===== src/rtl/delay_mem_arbiter_pkg.sv =====
// Shared constants for the delay-memory arbiter.
//   - requester indices (bit positions in req/wr/gnt/rvalid)
//   - arbiter FSM state encodings
//   - ring_add:   modulo-3 increment used by the round-robin pointer
//   - req_onehot: requester index to one-hot grant/valid vector
package delay_mem_arbiter_pkg;

    localparam int NUM_REQ = 3;

    localparam logic [1:0] PIPELINE_A = 2'd0;
    localparam logic [1:0] PIPELINE_B = 2'd1;
    localparam logic [1:0] CTRL       = 2'd2;

    localparam logic [1:0] ST_RUN     = 2'd0;
    localparam logic [1:0] ST_DRAIN   = 2'd1;
    localparam logic [1:0] ST_HALTED  = 2'd2;

    // (base + off) mod 3, both operands expected in 0..2.
    function automatic logic [1:0] ring_add(input logic [1:0] base, input logic [1:0] off);
        logic [2:0] sum;
        sum = {1'b0, base} + {1'b0, off};
        return (sum >= 3'd3) ? 2'(sum - 3'd3) : sum[1:0];
    endfunction

    function automatic logic [2:0] req_onehot(input logic [1:0] idx);
        logic [2:0] vec;
        case (idx)
            PIPELINE_A: vec = 3'b001;
            PIPELINE_B: vec = 3'b010;
            CTRL:       vec = 3'b100;
            default:    vec = 3'b000;
        endcase
        return vec;
    endfunction

endpackage


===== src/rtl/fifo_buffer.sv =====
// Synchronous show-ahead FIFO: dout always presents the oldest entry, so a
// pop and its data are used in the same cycle.
// Ports: clk, reset (sync, active-low), wr_en/din push, rd_en pop,
//        dout head entry, full/empty flags, count occupancy (0..n).
// n must be a power of two (>= 2) so the pointers wrap naturally.
module fifo_buffer #(
    parameter int data_width = 8,
    parameter int n          = 4
) (
    input  logic                  clk,
    input  logic                  reset,
    input  logic                  wr_en,
    input  logic                  rd_en,
    input  logic [data_width-1:0] din,
    output logic [data_width-1:0] dout,
    output logic                  full,
    output logic                  empty,
    output logic [$clog2(n):0]    count
);

    localparam int PW = $clog2(n);
    localparam int CW = PW + 1;

    logic [data_width-1:0] mem_r [n];
    logic [PW-1:0]         wr_ptr_r;
    logic [PW-1:0]         rd_ptr_r;
    logic [CW-1:0]         count_r;
    logic                  do_wr_s;
    logic                  do_rd_s;

    assign do_wr_s = wr_en & ~full;
    assign do_rd_s = rd_en & ~empty;

    // Storage array; contents need no reset because count gates validity.
    always_ff @(posedge clk) begin
        if (do_wr_s) begin
            mem_r[wr_ptr_r] <= din;
        end
    end

    // Pointers and occupancy.
    always_ff @(posedge clk) begin
        if (!reset) begin
            wr_ptr_r <= {PW{1'b0}};
            rd_ptr_r <= {PW{1'b0}};
            count_r  <= {CW{1'b0}};
        end else begin
            wr_ptr_r <= do_wr_s ? wr_ptr_r + PW'(1) : wr_ptr_r;
            rd_ptr_r <= do_rd_s ? rd_ptr_r + PW'(1) : rd_ptr_r;
            case ({do_wr_s, do_rd_s})
                2'b10:   count_r <= count_r + CW'(1);
                2'b01:   count_r <= count_r - CW'(1);
                default: count_r <= count_r;
            endcase
        end
    end

    assign dout  = mem_r[rd_ptr_r];
    assign full  = (count_r == CW'(n));
    assign empty = (count_r == {CW{1'b0}});
    assign count = count_r;

endmodule


===== src/rtl/delay_mem_arbiter.sv =====
// Round-robin arbiter sharing one delay memory between pipeline_a,
// pipeline_b and the control unit, with in-order read-return routing and a
// flush/drain handshake used before delay reallocation.
// Ports:
//   req/wr/addr/wdata   per-requester access (requester i at slice i)
//   gnt                 one-hot: access accepted this cycle
//   rvalid/rdata        one-hot owner of the returning read data
//   mem_*               memory command / ready / in-order read return
//   flush/flushed       quiescence request / halted with no reads in flight
//   error               sticky: read data returned with nothing outstanding
// Command and return paths are combinational; all of them are forced to zero
// while reset is low.
module delay_mem_arbiter
    import delay_mem_arbiter_pkg::*;
#(
    parameter int data_width      = 16,
    parameter int addr_width      = 18,
    parameter int max_outstanding = 4
) (
    input  logic                    clk,
    input  logic                    reset,
    input  logic [2:0]              req,
    input  logic [2:0]              wr,
    input  logic [3*addr_width-1:0] addr,
    input  logic [3*data_width-1:0] wdata,
    output logic [2:0]              gnt,
    output logic [2:0]              rvalid,
    output logic [data_width-1:0]   rdata,
    output logic                    mem_req,
    output logic                    mem_wr,
    output logic [addr_width-1:0]   mem_addr,
    output logic [data_width-1:0]   mem_wdata,
    input  logic                    mem_ready,
    input  logic                    mem_rvalid,
    input  logic [data_width-1:0]   mem_rdata,
    input  logic                    flush,
    output logic                    flushed,
    output logic                    error
);

    localparam int CW = $clog2(max_outstanding) + 1;

    logic [1:0]            state_r;
    logic [1:0]            state_nxt_s;
    logic [1:0]            rr_ptr_r;
    logic                  error_r;
    logic [2:0]            elig_s;
    logic                  win_valid_s;
    logic                  win_hit_s;
    logic [1:0]            win_idx_s;
    logic [1:0]            cand_s;
    logic                  mem_req_s;
    logic                  mem_wr_s;
    logic [addr_width-1:0] mem_addr_s;
    logic [data_width-1:0] mem_wdata_s;
    logic [2:0]            gnt_s;
    logic [2:0]            rvalid_s;
    logic [data_width-1:0] rdata_s;
    logic                  tag_push_s;
    logic                  tag_pop_s;
    logic                  tag_full_s;
    logic                  tag_empty_s;
    logic [1:0]            tag_dout_s;
    logic [CW-1:0]         tag_count_s;
    logic                  drain_done_s;

    // Round-robin search: first eligible requester at or after rr_ptr.
    // Reads are held back while every tag slot is in use; writes never are.
    always_comb begin
        elig_s      = req & (wr | {3{~tag_full_s}});
        win_valid_s = 1'b0;
        win_idx_s   = rr_ptr_r;
        cand_s      = rr_ptr_r;
        win_hit_s   = 1'b0;
        for (int k = 0; k < NUM_REQ; k++) begin
            cand_s      = ring_add(rr_ptr_r, 2'(k));
            win_hit_s   = ~win_valid_s & elig_s[cand_s];
            win_idx_s   = win_hit_s ? cand_s : win_idx_s;
            win_valid_s = win_valid_s | win_hit_s;
        end
    end

    // Memory command from the winner; nothing is offered outside RUN.
    always_comb begin
        mem_req_s = reset & (state_r == ST_RUN) & win_valid_s;
        if (mem_req_s) begin
            mem_wr_s    = wr[win_idx_s];
            mem_addr_s  = addr[win_idx_s*addr_width +: addr_width];
            mem_wdata_s = wdata[win_idx_s*data_width +: data_width];
        end else begin
            mem_wr_s    = 1'b0;
            mem_addr_s  = {addr_width{1'b0}};
            mem_wdata_s = {data_width{1'b0}};
        end
        gnt_s      = (mem_req_s & mem_ready) ? req_onehot(win_idx_s) : 3'b000;
        tag_push_s = mem_req_s & mem_ready & ~mem_wr_s;
    end

    // Read return: the oldest tag names the owner of this beat.
    always_comb begin
        tag_pop_s = reset & mem_rvalid & ~tag_empty_s;
        if (tag_pop_s) begin
            rvalid_s = req_onehot(tag_dout_s);
            rdata_s  = mem_rdata;
        end else begin
            rvalid_s = 3'b000;
            rdata_s  = {data_width{1'b0}};
        end
    end

    // Drain completes in the cycle the last outstanding read returns, so
    // flushed rises on the following cycle.
    always_comb begin
        drain_done_s = (tag_count_s == {CW{1'b0}}) |
                       ((tag_count_s == CW'(1)) & tag_pop_s);
        case (state_r)
            ST_RUN:    state_nxt_s = flush ? ST_DRAIN : ST_RUN;
            ST_DRAIN:  state_nxt_s = drain_done_s ? ST_HALTED : ST_DRAIN;
            ST_HALTED: state_nxt_s = flush ? ST_HALTED : ST_RUN;
            default:   state_nxt_s = ST_RUN;
        endcase
    end

    // FSM state, round-robin pointer and sticky error flag.
    always_ff @(posedge clk) begin
        if (!reset) begin
            state_r  <= ST_RUN;
            rr_ptr_r <= PIPELINE_A;
            error_r  <= 1'b0;
        end else begin
            state_r <= state_nxt_s;
            if (gnt_s != 3'b000) begin
                rr_ptr_r <= ring_add(win_idx_s, 2'd1);
            end else begin
                rr_ptr_r <= rr_ptr_r;
            end
            error_r <= error_r | (mem_rvalid & tag_empty_s);
        end
    end

    fifo_buffer #(
        .data_width(2),
        .n         (max_outstanding)
    ) u_tag_fifo (
        .clk  (clk),
        .reset(reset),
        .wr_en(tag_push_s),
        .rd_en(tag_pop_s),
        .din  (win_idx_s),
        .dout (tag_dout_s),
        .full (tag_full_s),
        .empty(tag_empty_s),
        .count(tag_count_s)
    );

    assign gnt       = gnt_s;
    assign rvalid    = rvalid_s;
    assign rdata     = rdata_s;
    assign mem_req   = mem_req_s;
    assign mem_wr    = mem_wr_s;
    assign mem_addr  = mem_addr_s;
    assign mem_wdata = mem_wdata_s;
    assign flushed   = reset & (state_r == ST_HALTED);
    assign error     = error_r;

endmodule


===== config.mk =====
export PLATFORM = ihp-sg13g2
export DESIGN_NAME = delay_mem_arbiter
export DESIGN_NICKNAME = d
export VERILOG_FILES = /design/src/rtl/delay_mem_arbiter_pkg.sv /design/src/rtl/fifo_buffer.sv /design/src/rtl/delay_mem_arbiter.sv
export SDC_FILE = /design/constraint.sdc
export NUM_CORES = 1
export LEC_CHECK = 0
export CAP_MARGIN = 25
export CORE_ASPECT_RATIO = 1.1
export CORE_MARGIN = 25
export CORE_UTILIZATION = 50
export DETAILED_ROUTE_END_ITERATION = 12
export DONT_BUFFER_PORTS = 1
export PLACE_DENSITY = 0.75
export SLEW_MARGIN = 20
export SYNTH_ARGS = -nofsm -noshare
export SYNTH_HDL_FRONTEND = slang
export SYNTH_HIERARCHICAL = 1
export SYNTH_SLANG_ARGS = --single-unit
export TNS_END_PERCENT = 50

===== constraint.sdc =====
create_clock -name clk -period 3.4 [get_ports clk]
set_clock_uncertainty 0.1 [all_clocks]
set_input_delay 0.17 -clock clk [delete_from_list [all_inputs] [get_ports clk]]
set_output_delay 0.17 -clock clk [all_outputs]
set_load 0.005 [all_outputs]

===== ihp-sg13g2_excerpts/config.mk =====
# Some lines of ihp-sg13g2/config.mk
# A value set with ?= is a default, which the design's own settings replace.
export DONT_USE_CELLS += \
sg13g2_lgcp_1 \
sg13g2_sighold \
sg13g2_slgcp_1 \
sg13g2_dfrbp_2
export MIN_ROUTING_LAYER    ?= Metal2
export MAX_ROUTING_LAYER    ?= Metal5

===== ihp-sg13g2_excerpts/tech.lef =====
# Some lines of ihp-sg13g2/lef/sg13g2_tech.lef
LAYER Metal2
  TYPE ROUTING ;
  DIRECTION VERTICAL ;
  PITCH 0.48 ;
  WIDTH 0.20 ;
END Metal2
LAYER Metal3
  TYPE ROUTING ;
  DIRECTION HORIZONTAL ;
  PITCH 0.42 ;
  WIDTH 0.20 ;
END Metal3
LAYER Metal4
  TYPE ROUTING ;
  DIRECTION VERTICAL ;
  PITCH 0.48 ;
  WIDTH 0.20 ;
END Metal4
LAYER Metal5
  TYPE ROUTING ;
  DIRECTION HORIZONTAL ;
  PITCH 0.42 ;
  WIDTH 0.20 ;
END Metal5
# Some lines of ihp-sg13g2/lef/sg13g2_stdcell.lef
SITE CoreSite
  CLASS CORE ;
  SIZE 0.48 BY 3.78 ;
END CoreSite

===== ihp-sg13g2_excerpts/setRC.tcl =====
# Some lines of ihp-sg13g2/setRC.tcl
# Resistance in kohm and capacitance in pF, per um of wire. Final timing uses extracted values instead.
set_layer_rc -layer Metal2 -resistance 2.53519E-03 -capacitance 1.69121E-04
set_layer_rc -layer Metal3 -resistance 1.54329E-03 -capacitance 1.82832E-04
set_layer_rc -layer Metal4 -resistance 6.31424E-04 -capacitance 1.66454E-04
set_layer_rc -layer Metal5 -resistance 6.84051E-04 -capacitance 8.57431E-05
set_wire_rc -signal -resistance 2.07259E-03 -capacitance 1.73072E-04
set_wire_rc -clock -resistance 2.48603E-03 -capacitance 1.44812E-04

===== ihp-sg13g2_excerpts/cells.lib =====
/* Parts of the Liberty data used for synthesis and timing (excerpt, values as in the source).
   Cells: for some kinds of gate, the type with the most instances after synthesis. It also covers
   part of the worst setup path after synthesis. Delay tables are given for some arcs of that path,
   cut to the rows and columns near its slews and loads. Of an arc's conditions, only those that set
   its delay on the path are kept. Further tables are examples, with their first few index points
   only. Everything else is left out. */
/* ihp-sg13g2/lib/sg13g2_stdcell_typ_1p20V_25C.lib */
library (sg13g2_stdcell_typ_1p20V_25C) {
  delay_model : table_lookup;
  capacitive_load_unit (1,pf);
  leakage_power_unit : "1pW";
  time_unit : "1ns";
  voltage_unit : "1V";
  input_threshold_pct_fall : 50;
  input_threshold_pct_rise : 50;
  nom_temperature : 25;
  nom_voltage : 1.2;
  output_threshold_pct_fall : 50;
  output_threshold_pct_rise : 50;
  slew_lower_threshold_pct_fall : 20;
  slew_lower_threshold_pct_rise : 20;
  slew_upper_threshold_pct_fall : 80;
  slew_upper_threshold_pct_rise : 80;
  operating_conditions (sg13g2_stdcell_typ_1p20V_25C) {
    process : 1;
    temperature : 25;
    voltage : 1.2;
  }
  lu_table_template (TIMING_DELAY_7x7ds1) {
    variable_1 : input_net_transition;
    variable_2 : total_output_net_capacitance;
  }
  power_lut_template (passive_POWER_7x1ds1) {
    variable_1 : input_transition_time;
  }
  cell (sg13g2_a221oi_1) {
    area : 14.5152;
    pin (Y) {
      direction : "output";
      function : "!((A1*A2)+(B1*B2)+C1)";
      timing () {
        related_pin : "B2";
        timing_sense : negative_unate;
        timing_type : combinational;
        when : "(A1 * !A2 * B1 * !C1)";
        cell_rise (TIMING_DELAY_7x7ds1) {
          index_1 ("0.0186, 0.0966");
          index_2 ("0.001, 0.0234");
          values ( \
            "0.107336, 0.3069", \
            "0.136267, 0.33759" \
          );
        }
      }
    }
    pin (A1) {
      direction : "input";
      capacitance : 0.00296655;
      rise_capacitance : 0.00294125;
      fall_capacitance : 0.00299185;
    }
    pin (A2) {
      direction : "input";
      capacitance : 0.00300247;
      rise_capacitance : 0.00305076;
      fall_capacitance : 0.00295419;
    }
    pin (B1) {
      direction : "input";
      capacitance : 0.00292453;
      rise_capacitance : 0.00291621;
      fall_capacitance : 0.00293285;
    }
    pin (B2) {
      direction : "input";
      capacitance : 0.00302059;
      rise_capacitance : 0.00308525;
      fall_capacitance : 0.00295594;
    }
    pin (C1) {
      direction : "input";
      capacitance : 0.0028559;
      rise_capacitance : 0.00293337;
      fall_capacitance : 0.00277843;
    }
  }
  cell (sg13g2_and2_1) {
    area : 9.072;
    cell_leakage_power : 137.61;
    pin (X) {
      direction : "output";
      function : "(A*B)";
    }
    pin (A) {
      direction : "input";
      capacitance : 0.00254256;
      rise_capacitance : 0.00254437;
      fall_capacitance : 0.00254074;
    }
    pin (B) {
      direction : "input";
      capacitance : 0.00253612;
      rise_capacitance : 0.0025895;
      fall_capacitance : 0.00248274;
    }
  }
  cell (sg13g2_dfrbpq_1) {
    area : 48.9888;
    cell_leakage_power : 510.516;
    pin (Q) {
      direction : "output";
      function : "IQ";
    }
    pin (CLK) {
      direction : "input";
      capacitance : 0.00276968;
      rise_capacitance : 0.00296935;
      fall_capacitance : 0.00253673;
      internal_power () {
        rise_power (passive_POWER_7x1ds1) {
          index_1 ("0.0186, 0.0966");
          values ( \
            "0.0110468, 0.0106605" \
          );
        }
      }
    }
    pin (D) {
      direction : "input";
      capacitance : 0.00141962;
      rise_capacitance : 0.00140953;
      fall_capacitance : 0.00142972;
    }
    pin (RESET_B) {
      direction : "input";
      capacitance : 0.00508666;
      rise_capacitance : 0.00509659;
      fall_capacitance : 0.00507838;
    }
    ff (IQ,IQN) {
      clear : "RESET_B'";
      clocked_on : "CLK";
      next_state : "D";
    }
  }
  cell (sg13g2_inv_1) {
    area : 5.4432;
    cell_leakage_power : 63.0032;
    pin (Y) {
      direction : "output";
      function : "!(A)";
    }
    pin (A) {
      direction : "input";
      capacitance : 0.00286745;
      rise_capacitance : 0.0029192;
      fall_capacitance : 0.00281571;
    }
  }
  cell (sg13g2_nand2b_2) {
    area : 14.5152;
    pin (Y) {
      direction : "output";
      function : "!(!A_N*B)";
      timing () {
        related_pin : "B";
        timing_sense : negative_unate;
        timing_type : combinational;
        cell_fall (TIMING_DELAY_7x7ds1) {
          index_1 ("0.0966, 0.174");
          index_2 ("0.001, 0.0468, 0.078");
          values ( \
            "0.0485484, 0.170376, 0.237851", \
            "0.0602434, 0.206255, 0.277839" \
          );
        }
      }
    }
    pin (A_N) {
      direction : "input";
      capacitance : 0.00219968;
      rise_capacitance : 0.00223209;
      fall_capacitance : 0.00216728;
    }
    pin (B) {
      direction : "input";
      capacitance : 0.00561566;
      rise_capacitance : 0.00570838;
      fall_capacitance : 0.00552294;
    }
  }
  cell (sg13g2_nand3_1) {
    area : 9.072;
    cell_leakage_power : 87.1848;
    pin (Y) {
      direction : "output";
      function : "!(A*B*C)";
    }
    pin (A) {
      direction : "input";
      capacitance : 0.00287977;
      rise_capacitance : 0.00291574;
      fall_capacitance : 0.0028438;
    }
    pin (B) {
      direction : "input";
      capacitance : 0.00300949;
      rise_capacitance : 0.00311491;
      fall_capacitance : 0.00290407;
    }
    pin (C) {
      direction : "input";
      capacitance : 0.00297917;
      rise_capacitance : 0.00310025;
      fall_capacitance : 0.00285809;
    }
  }
  cell (sg13g2_nor2_1) {
    area : 7.2576;
    cell_leakage_power : 82.9235;
    pin (Y) {
      direction : "output";
      function : "!(A+B)";
      timing () {
        related_pin : "B";
        timing_sense : negative_unate;
        timing_type : combinational;
        cell_rise (TIMING_DELAY_7x7ds1) {
          index_1 ("0.0186, 0.0966");
          index_2 ("0.001, 0.0234, 0.039");
          values ( \
            "0.0354437, 0.167884, 0.257977", \
            "0.0583183, 0.203188, 0.293381" \
          );
        }
      }
    }
    pin (A) {
      direction : "input";
      capacitance : 0.00304068;
      rise_capacitance : 0.00301218;
      fall_capacitance : 0.00306918;
    }
    pin (B) {
      direction : "input";
      capacitance : 0.00291906;
      rise_capacitance : 0.00299277;
      fall_capacitance : 0.00284534;
    }
  }
  cell (sg13g2_o21ai_1) {
    area : 9.072;
    pin (Y) {
      direction : "output";
      function : "!((A1+A2)*B1)";
      timing () {
        related_pin : "B1";
        timing_sense : negative_unate;
        timing_type : combinational;
        when : "(!A1 * A2)";
        cell_fall (TIMING_DELAY_7x7ds1) {
          index_1 ("0.0966, 0.174, 0.3294");
          index_2 ("0.001, 0.0234, 0.039");
          values ( \
            "0.0513187, 0.164905, 0.230136", \
            "0.0623565, 0.198658, 0.268314", \
            "0.0764785, 0.250706, 0.332275" \
          );
        }
      }
    }
    pin (A1) {
      direction : "input";
      capacitance : 0.00337155;
      rise_capacitance : 0.00346418;
      fall_capacitance : 0.00327892;
    }
    pin (A2) {
      direction : "input";
      capacitance : 0.0033406;
      rise_capacitance : 0.00352754;
      fall_capacitance : 0.00315366;
    }
    pin (B1) {
      direction : "input";
      capacitance : 0.00320963;
      rise_capacitance : 0.00329962;
      fall_capacitance : 0.00311964;
    }
  }
  cell (sg13g2_or3_1) {
    area : 12.7008;
    pin (X) {
      direction : "output";
      function : "(A+B+C)";
      timing () {
        related_pin : "C";
        timing_sense : positive_unate;
        timing_type : combinational;
        cell_rise (TIMING_DELAY_7x7ds1) {
          index_1 ("0.0966, 0.174, 0.3294");
          index_2 ("0.001, 0.0234");
          values ( \
            "0.0926472, 0.159668", \
            "0.11542, 0.183625", \
            "0.147481, 0.219189" \
          );
        }
      }
    }
    pin (A) {
      direction : "input";
      capacitance : 0.00259423;
      rise_capacitance : 0.00260481;
      fall_capacitance : 0.00258366;
    }
    pin (B) {
      direction : "input";
      capacitance : 0.00252763;
      rise_capacitance : 0.00256438;
      fall_capacitance : 0.00249088;
    }
    pin (C) {
      direction : "input";
      capacitance : 0.00240308;
      rise_capacitance : 0.00249939;
      fall_capacitance : 0.00230678;
    }
  }
}

The excerpt's cells in the synthesized netlist
cells by type
  library cell                   number  total area (um^2)
  nand3_1                        110     997.9
  dfrbpq_1                       22      1077.8
  and2_1                         21      190.5
  nor2_1                         15      108.9
  inv_1                          13      70.8
  o21ai_1                        8       72.6
  a221oi_1                       3       43.5
  nand2b_2                       3       43.5
  or3_1                          1       12.7
  types not in the excerpt (27)  133     1436.9
  total                          329     4055.1

Worst setup path after synthesis, arc by arc
Ideal clock, no wire load.

start of the path
  path type = flip-flop to flip-flop
  clock arrival at the launching flip-flop = 0.0000 ns

arcs
  library cell  timing arc  edge in and out  input transition (ns)  fanout  load (pF)  cell delay (ns)  arrival at the output (ns)
  dfrbpq_1      CLK to Q    rise to fall     0.0000                 2       0.0115     0.1709           0.1709
  buf_8         A to X      fall to fall     0.0445                 10      0.0278     0.0849           0.2558
  nand2b_1      A_N to Y    fall to fall     0.0268                 2       0.0060     0.0875           0.3432
  nor2_1        B to Y      fall to rise     0.0498                 3       0.0171     0.1435           0.4868
  nand2b_2      B to Y      rise to fall     0.1593                 4       0.0114     0.0902           0.5770
  and2_1        B to X      fall to fall     0.0691                 4       0.0123     0.1136           0.6906
  a221oi_1      B2 to Y     fall to rise     0.0491                 1       0.0027     0.1338           0.8244
  a21o_1        B1 to X     rise to rise     0.1048                 9       0.0284     0.1711           0.9955
  or3_1         C to X      rise to rise     0.1263                 2       0.0055     0.1150           1.1105
  and4_1        C to X      rise to rise     0.0368                 7       0.0222     0.2210           1.3315
  o21ai_1       B1 to Y     rise to fall     0.1120                 3       0.0107     0.1046           1.4362
  nor3_1        C to Y      fall to rise     0.0866                 2       0.0102     0.1606           1.5968
  mux2_2        S to X      rise to fall     0.1706                 1       0.0014     0.2144           1.8112

at the end point
  arrival time = 1.8112 ns
  required time = 3.1767 ns
  setup slack = 1.3654 ns

==> impl_metrics.json <==
{
  "status": "complete, no violations",
  "pin_count": 189,
  "path_class": "reg2out",
  "worst_slew_pin_slew_ps": 249,
  "cap_violations": 0,
  "grt_max_degree": 9,
  "vias_per_cell": 6.49,
  "post-route-util_pct": 55.7,
  "antenna_found_initial": 0,
  "powerDensity_nw_per_um2": 151,
  "fin_area_um2": 4290,
  "nets": 499,
  "cp_data_required_time_ps": 3130,
  "synth_top_area_share_pct": 26.6,
  "p_leak_uw": 0.226,
  "vias": 2400,
  "clk_latency_ps": 190,
  "drcViolationCount": 0,
  "fillers": 456,
  "fp.dieArea_um2": 19600,
  "grt_pass1_wl_um": 18000,
  "setup-tns-final_ps": 0,
  "endpoint_kind": "primary output",
  "finalCritPeriodShare_pct": 71.8,
  "cp-start-kind": "flop",
  "clk_path_buf_depth": 2,
  "synth_cell_types": 36,
  "gr-usage-all-layers_pct": 8.51,
  "n_antenna_cell": 0,
  "cts.clk_slew.worst_paths_ps": 40,
  "hpwl_um": 11200,
  "routedWlPerCell_um": 34.2,
  "rows": 24,
  "layout_min_cycle_time_ps": 2440,
  "place.gp.congestion": 0.633,
  "grt_overflow": 0,
  "fmax_ghz": 0.409,
  "syn_inst": 329,
  "tritoncts": "done",
  "drive_gt1_share_pct": 4.86,
  "die_h_um": 144,
  "postCtsResizedCells": 0,
  "dr_wl_metal4_um": 288,
  "rsz0062_at_grt": "false",
  "start_util_pct": 52.6,
  "ys.warnings.count": 4,
  "layout_commonest_cell": "nand3_1",
  "avgSynthCellArea_um2": 12.3,
  "synthTopCellsByArea": "dfrbpq_1 27%, nand3_1 25%, nand2_1 8.2%",
  "clockRootBuffer": "buf_4",
  "wl_um": 12700,
  "cp.arrival_ps": 2170,
  "first_pass_iters": 4,
  "crit_fanout": 8,
  "first_iter_violations": 165,
  "coreArea_um2": 7710,
  "setup_viol": 0,
  "final_cell_mix": "110 x nand3_1, 46 x nand2_1, 33 x buf_1",
  "hold_slack_ps": 9.80,
  "nWellTaps": 0,
  "hold_viol": 0,
  "drv_slew": 0,
  "yosysTopAreaCell": "dfrbpq_1",
  "yosysSeqAreaShare_pct": 26.6,
  "grt_pass1_vias": 2364,
  "drv_fanout": 0,
  "ir_drop_v": 0.00147,
  "area_growth_pct": 5.86,
  "clkSinkCount": 22,
  "max_slew_margin_pct": 90.1,
  "portBuffers": 0,
  "hp-class": "in2reg",
  "finalPower_uw": 650,
  "place_area_um2": 4160,
  "numCtsBuffers": 5,
  "die_x_um": 136,
  "top_layer_used": "Metal4",
  "yosys_register_bits": 22,
  "synth_area_um2": 4060,
  "synth_ff_type": "dfrbpq_1",
  "metal2Wirelength_um": 7150,
  "wl_metal3_um": 5230,
  "h-tree-depth": 2,
  "antenna_left": 0,
  "cts_setup_buffers": 0
}
-- Yosys cell counts (6+ instances only) --
cell	instances
nor2b_1	6
nand3_1	110
a21oi_1	9
dfrbpq_1	22
buf_2	8
buf_8	6
o21ai_1	8
and2_1	21
buf_1	7
nor3_1	8
nand2_1	46
nor2_1	15
inv_1	13
-- flip-flops by register name (all words and copies together), names as in the netlist, named ones only --
| name | count |
|---|---|
| error | 1 |
| rr_ptr_r | 2 |
| state_r | 2 |
| u_tag_fifo/count | 3 |
| u_tag_fifo/mem_r | 8 |
| u_tag_fifo/rd_ptr_r | 2 |
| u_tag_fifo/wr_ptr_r | 2 |
-- power by group --
group / total [uW] / switching, uW / internal (uW)
sequential: 384 / 9.40 / 375
combinational: 152 / 93.3 / 58.4
clock: 114 / 57.5 / 56.0
-- per-layer routing --
layer,global-route usage [%],up-vias
Metal1,-,1224
Metal2,22.5,1112
Metal3,12.3,64
Metal4,0.205,0
Metal5,0,-
-- worst paths after layout --
kind | start | to | slack, ps | cells past startpoint
setup / recovery | u_tag_fifo/count[0]$_SDFFE_PN0P_ | mem_addr[4] | 960 | 13
setup reg to reg | u_tag_fifo/count[0]$_SDFFE_PN0P_ | u_tag_fifo/mem_r[0][0]$_DFFE_PP_ | 1180 | 12
hold reg to reg | state_r[1]$_SDFF_PN0_ | state_r[0]$_SDFF_PN0_ | 200 | 1
hold / removal | reset | u_tag_fifo/count[0]$_SDFFE_PN0P_ | 10 | 2
-- critical path, cell delays in order, from the launching register on --
cell	delay, ps
dfrbpq_1	200
nand2b_1	100
nor2_1	160
nand2b_2	120
nand2_1	110
nand3_1	120
and2_1	140
buf_1	140
inv_2	100
buf_1	180
buf_1	190
buf_1	200
nand3_1	130
nand3_1	90
-- area by class of cell --
class,count,area [um^2],share of cell area (%)
timing repair buffer,36,288,6.72
inverter,14,78.0,1.82
clock inverter,2,10.9,0.254
multi-input combinational,269,2610,60.7
sequential,22,1080,25.1
tie,22,160,3.72
clock buffer,5,72.6,1.69
-- timing repair --
| item | CTS | global route |
|---|---|---|
| setup endpoints to repair | 0 | 0 |
| hold endpoints to repair | 4 | 1 |
| hold buffers | 2 | 1 |
-- through the flow --
stage	setup WS [ps]	cells
floorplan	1370	349
global placement	1240	360
detailed placement	1190	360
CTS	1000	369
global route	754	370
finish	957	370
-- kinds of logic (layout without fill, tap and decap cells) --
family	count (synthesis)	after routing	synth area share [%]
AO/OA/AOI/OAI	26	26	6.71
multiplexers	10	10	5.64
XOR/XNOR	5	5	1.79
buffers and inverters	36	57	8.81
AND/OR/NAND/NOR	228	228	50.1
other	2	22	0.358
flip-flops	22	22	26.6
(Power assumes the default switching activity.)
